File: config.mk
export PLATFORM = asap7
export DESIGN_NAME = serial_subtractor
export DESIGN_NICKNAME = d
export VERILOG_FILES = /design/src/rtl/serial_subtractor.sv
export SDC_FILE = /design/constraint.sdc
export NUM_CORES = 1
export LEC_CHECK = 0
export BUFFER_PORTS_ARGS = -buffer_cell BUFx4_ASAP7_75t_R
export CAP_MARGIN = 20
export CELL_PAD_IN_SITES_DETAIL_PLACEMENT = 2
export CELL_PAD_IN_SITES_GLOBAL_PLACEMENT = 2
export CORE_UTILIZATION = 27
export CORNER = TC
export DETAILED_ROUTE_END_ITERATION = 12
export PLACE_DENSITY_LB_ADDON = 0.15
export SLEW_MARGIN = 5
export SYNTH_ARGS = -nofsm -noshare
export SYNTH_HDL_FRONTEND = slang
export SYNTH_SLANG_ARGS = --single-unit
File: constraint.sdc
# times in ps, capacitances in fF
create_clock -name clk -period 650 [get_ports clk]
set_input_delay 130 -clock clk [delete_from_list [all_inputs] [get_ports clk]]
set_output_delay 130 -clock clk [all_outputs]
set_load 1 [all_outputs]
File: src/rtl/serial_subtractor.sv
// serial_subtractor: bit-serial unsigned subtractor computing a - b - b_in, one bit per clock,
// LSB first, through a single gate-level full-subtractor cell and a registered borrow.
//
// Ports:
//   clk    rising-edge clock
//   reset  asynchronous active-high reset, clears all state
//   start  request, sampled only while idle
//   a, b   minuend / subtrahend, sampled on the accepting edge
//   b_in   borrow-in, sampled on the accepting edge
//   busy   high while bits are being processed
//   done   one-cycle pulse: diff and b_out hold a fresh result
//   diff   difference, holds the last result
//   b_out  final borrow-out, holds the last result
module serial_subtractor #(
  parameter int unsigned WIDTH = 8
) (
  input  logic             clk,
  input  logic             reset,
  input  logic             start,
  input  logic [WIDTH-1:0] a,
  input  logic [WIDTH-1:0] b,
  input  logic             b_in,
  output logic             busy,
  output logic             done,
  output logic [WIDTH-1:0] diff,
  output logic             b_out
);

  localparam int unsigned CntW = $clog2(WIDTH + 1);
  localparam logic [CntW-1:0] CntLast = CntW'(WIDTH - 1);

  typedef enum logic [1:0] {
    StIdle,
    StRun,
    StDone
  } state_e;

  state_e state_q, state_d;

  logic [WIDTH-1:0] a_sh, b_sh, r_sh;
  logic             br;
  logic [CntW-1:0]  cnt;

  logic a0, b0;
  logic cell_d, cell_br;
  logic last;
  logic accept;

  assign a0 = a_sh[0];
  assign b0 = b_sh[0];

  // Full-subtractor cell in AND/OR/NOT form; the XOR is expanded as a sum of products.
  assign cell_d  = (~a0 & ~b0 &  br) | (~a0 &  b0 & ~br) |
                   ( a0 & ~b0 & ~br) | ( a0 &  b0 &  br);
  assign cell_br = (~a0 & b0) | (~a0 & br) | (b0 & br);

  assign last   = (cnt == CntLast);
  assign accept = (state_q == StIdle) && start;

  always_comb begin
    state_d = state_q;
    unique case (state_q)
      StIdle:  if (start) state_d = StRun;
      StRun:   if (last) state_d = StDone;
      StDone:  state_d = StIdle;
      default: state_d = StIdle;
    endcase
  end

  always_ff @(posedge clk or posedge reset) begin
    if (reset) begin
      state_q <= StIdle;
    end else begin
      state_q <= state_d;
    end
  end

  always_ff @(posedge clk or posedge reset) begin
    if (reset) begin
      a_sh  <= '0;
      b_sh  <= '0;
      r_sh  <= '0;
      br    <= 1'b0;
      cnt   <= '0;
      diff  <= '0;
      b_out <= 1'b0;
    end else if (accept) begin
      a_sh <= a;
      b_sh <= b;
      r_sh <= '0;
      br   <= b_in;
      cnt  <= '0;
    end else if (state_q == StRun) begin
      a_sh <= a_sh >> 1;
      b_sh <= b_sh >> 1;
      r_sh <= {cell_d, r_sh[WIDTH-1:1]};
      br   <= cell_br;
      cnt  <= cnt + CntW'(1);
      // The outputs take the fully shifted result, including the bit produced on this edge.
      if (last) begin
        diff  <= {cell_d, r_sh[WIDTH-1:1]};
        b_out <= cell_br;
      end
    end
  end

  assign busy = (state_q == StRun);
  assign done = (state_q == StDone);

endmodule
# [After elaboration in Yosys (flattened, before gate mapping)]
# Cells that the tools add are included.
[classes] add_sub_neg=1 n_eq_ne=5 mux=13 bitwise=19 n_reduce_logical=5
[op_table] cell="two-way mux 8 bit" count=6
[op_table] cell="bitwise AND 1 bit" count=10
[op_table] cell="two-way mux 4 bit" count=2
[op_table] cell="OR 1 bit" count=5
[op_table] cell="adder 4 x 1 -> 4 bit (second input constant)" count=1
[op_table] cell="== test 4 x 3 -> 1 bit (second input constant)" count=1
[op_table] cell="two-way mux 2 bit" count=2
[op_table] cell="NOT 1 bit" count=4
[op_table] cell="case mux 2 bit (2 select lines)" count=1
[op_table] cell="AND reduction 3 bit" count=1
[op_table] cell="== test 2 x 1 -> 1 bit (second input constant)" count=1
[op_table] cell="== test 2 bit (second input constant)" count=1
[op_table] cell="zero test 2 bit" count=1
[op_table] cell="two-way mux 1 bit" count=2
[op_table] cell="inequality test 2 x 1 -> 1 bit (second input constant)" count=1
[op_table] cell="inequality test 2 bit (second input constant)" count=1
[op_table] cell="AND reduction 2 bit" count=1
[op_table] cell="nonzero test 2 bit" count=1
[op_table] cell="logical AND 1 bit" count=1
[word_totals] ff_bits=40 word_cells=51

# [Depth between registers and ports, before layout]
[depth] ltp_word=8 depth_mapped=7

# [Least setup slack after synthesis]
# Ideal clock, no wire load.
[synth_path] path_type="register -> output" from="reg state_q[0]" to="out busy" arrival_time_ps=174.1 path_slack_ps=345.9 path_stages_with_launch=5 n_path_buf=1 path_cell_list="DFFASRHQNx1 > INVx1 > NAND2x1 > INVx1 > BUFx3"
[synth_via] elab_chain_len=1
[synth_lines] element="start, declared" line="38" rtl="state_e state_q, state_d;"
[synth_lines] element="start signal, assigned" line="72" rtl="state_q <= StIdle;"
[synth_lines] element="start signal, assigned" line="74" rtl="state_q <= state_d;"
[synth_lines] element="== test 2 x 1 -> 1 bit" line="107" rtl="assign busy = (state_q == StRun);"
[synth_lines] element="end, declared" line="23" rtl="output logic busy,"
# Every way passes these cells.

# [Worst setup path in the final report]
# Ends and elaborated chain as after synthesis.

==> flow_metrics.env <==
export IMPL_routed_via_count=1703
export IMPL_relSlewSlack_pct=54.3
export IMPL_die_width_um=11.9
export IMPL_ys_types=26
export IMPL_cts_root_buf="BUFx2"
export IMPL_clock_path_buffers=2
export IMPL_m2_usage_pct=11.0
export IMPL_yosysWarnings=1
export IMPL_path_max_fanout=14
export IMPL_worst_slew_pin_slew_ps=146
export IMPL_cts_tree="built"
export IMPL_ctsHoldBuffers=0
export IMPL_cp_data_arrival_time_ps=367
export IMPL_hold_viol=0
export IMPL_post_route_drc_count=0
export IMPL_finalSetupViolations=0
export IMPL_hp_class="reg2reg"
export IMPL_drv_cap=0
export IMPL_drt_vias_per_instance=5.53
export IMPL_grt_pass1_vias=1700
export IMPL_dieArea_um2=141
export IMPL_htreeDepth=2
export IMPL_grt_pass1_wl_um=834
export IMPL_post_cts_setup_buffer_count=0
export IMPL_period_share_pct=76.4
export IMPL_drt_iter0_drc=27
export IMPL_cts_resized=0
export IMPL_fp_row_count=36
export IMPL_final_cells=308
export IMPL_syn2layout_area_growth_pct=25.1
export IMPL_grtUsagem4_pct=2.12
export IMPL_fp_dieH_um=11.9
export IMPL_synthesis_area_um2=26.3
export IMPL_stdcell_area_um2=32.9
export IMPL_synth_cells=168
export IMPL_power_leakage_nw=19.6
export IMPL_ant_nets=0
export IMPL_gp_congestion=0.506
export IMPL_grt_max_degree=40
export IMPL_slew_viol_final=0
export IMPL_endpoint_kind="output port"
export IMPL_cp_required_ps=520
export IMPL_fmax_ghz=2.01
export IMPL_clk_latency_ps=53
export IMPL_routed_wl_um=507
export IMPL_top_usage_layer="M2"
export IMPL_numCtsBuffers=5
export IMPL_drt_first_pass_iters=2
export IMPL_ys_seq_elements=39
export IMPL_initial_core_util_pct=27.6
export IMPL_portBuffers=30
export IMPL_diodes=0
export IMPL_power_density_mw_per_mm2=9980
export IMPL_tns_ps=0
export IMPL_status="finished, final reports clean"
export IMPL_ir_drop_mv=1.66
export IMPL_core_area_um2=95.5
export IMPL_wl_per_cell_um=1.65
export IMPL_critPathKind="reg2out"
export IMPL_clk_pin_slew_ps=35
export IMPL_placed_cells=300
export IMPL_m3_usage_pct=8.80
export IMPL_io_pins=31
export IMPL_startpoint_type="flip-flop"
export IMPL_cts_sinks=39
export IMPL_fin_crit_ps=497
export IMPL_rsz0062_at_grt="false"
export IMPL_fin_worst_skew_ps=5.20
export IMPL_seq_area_frac_synth_pct=56.1
export IMPL_final_nets=256
export IMPL_avgSynthCellArea_um2=0.157
export IMPL_overflow=0
export IMPL_fin_util_pct=34.5
export IMPL_layout_drive_gt1_share_pct=25.8
export IMPL_post_dp_hpwl_um=368
export IMPL_grt_util_all_layers_pct=4.74
export IMPL_place_area_um2=32.2
[stage by stage]
| stage | setup slack (ps) | power, mW | hold WS [ps] |
|---|---|---|---|
| floorplan | 346 | 0.266 | 55.1 |
| global placement | 217 | 0.294 | 58.3 |
| detailed placement | 212 | 0.295 | 59.2 |
| CTS | 148 | 0.334 | 56.7 |
| global route | 129 | 0.345 | 58.6 |
| finish | 153 | 0.329 | 56.2 |
[where the power goes]
group / total [mW] / internal, mW / switching (mW)
clock network: 0.0392 / 0.0172 / 0.0219
registers: 0.140 / 0.117 / 0.0230
logic: 0.149 / 0.0782 / 0.0712
total: 0.329 / 0.213 / 0.116
[placed cells by master, fill, tap and decap left out]
master and n:
DFFASRHQNx1 39, TIEHIx1 39, INVx1 30, BUFx4 30, AO21x1 15, AO32x1 12, OAI21x1 10, AND2x2 9
AOI21x1 8, OR3x1 7, BUFx2 7, OA21x2 5, AND3x1 5, NOR2x1 3, AO221x1 3, OR2x2 3
BUFx3 2, INVx2 1, NAND3x1 1, NAND2x1 1, OR5x1 1, INVx5 1, OR4x2 1, OR2x4 1
FAx1 1, BUFx10 1
[cell usage after synthesis, drive strengths merged]
| library cell | n | area, µm² |
|---|---|---|
| OR4 | 1 | 0.117 |
| OAI21 | 10 | 1.17 |
| AO221 | 3 | 0.437 |
| BUF | 10 | 1.11 |
| DFFASRHQN | 39 | 14.8 |
| AO21 | 15 | 1.31 |
| INV | 32 | 1.47 |
| FA | 1 | 0.204 |
| NOR2 | 3 | 0.262 |
| OR3 | 7 | 0.612 |
| AOI21 | 8 | 0.933 |
| OA21 | 5 | 0.510 |
| AO32 | 12 | 1.40 |
| NAND3 | 1 | 0.160 |
| OR5 | 1 | 0.117 |
| NAND2 | 1 | 0.0875 |
| TIEHI | 1 | 0.0437 |
| OR2 | 4 | 0.379 |
| AND3 | 5 | 0.437 |
| AND2 | 9 | 0.787 |
[worst max-delay path, cell delays in order, from the launching register on]
cell and delay, ps:
DFFASRHQNx1 85, INVx1 53, NAND2x1 89, INVx1 21, BUFx3 32, BUFx4 31
[flip-flops by register name (all words and copies together) (netlist names)]
signal / cells
b_out: 1
r_sh: 7
br: 1
state_q: 2
a_sh: 8
diff: 8
cnt: 4
b_sh: 8
[per-layer routing]
metal	wire, µm	up-vias
M4	36	24
M5	20	0
M7	0	-
M2	213	953
M1	-	654
M3	236	72
M6	0	0
[kinds of logic (layout without fill, tap and decap cells)]
family,count (synthesis),count (layout),synth area share (%)
compound gates,53,53,21.9
buf+inv,42,72,9.80
flops,39,39,56.1
simple gates,32,32,11.2
fa+ha+maj,1,1,0.775
other cells,1,39,0.166
[worst paths after layout]
| kind | from | endpoint | slack [ps] | cells after the start |
|---|---|---|---|---|
| max | state_q[0] | busy | 153 | 5 |
| min | r_sh[1] | diff[0] | 56 | 1 |
| max reg2reg | state_q[0] | r_sh[6] | 304 | 6 |
| min reg2reg | r_sh[1] | diff[0] | 56 | 1 |
| max in group asynchronous | reset | a_sh[5] | 495 | 3 |
| min in group asynchronous | reset | b_out | 118 | 3 |
[area by class of cell]
type / count / area, µm²
Sequential cell: 39 / 14.8
Tie cell: 39 / 1.71
Timing Repair Buffer: 32 / 3.24
Tap cell: 72 / 2.10
Multi-Input combinational cell: 86 / 8.92
Inverter: 32 / 1.47
Clock buffer: 8 / 0.714
Fill cell: 530 / 62.6
Power figures use the tool's default switching activity.
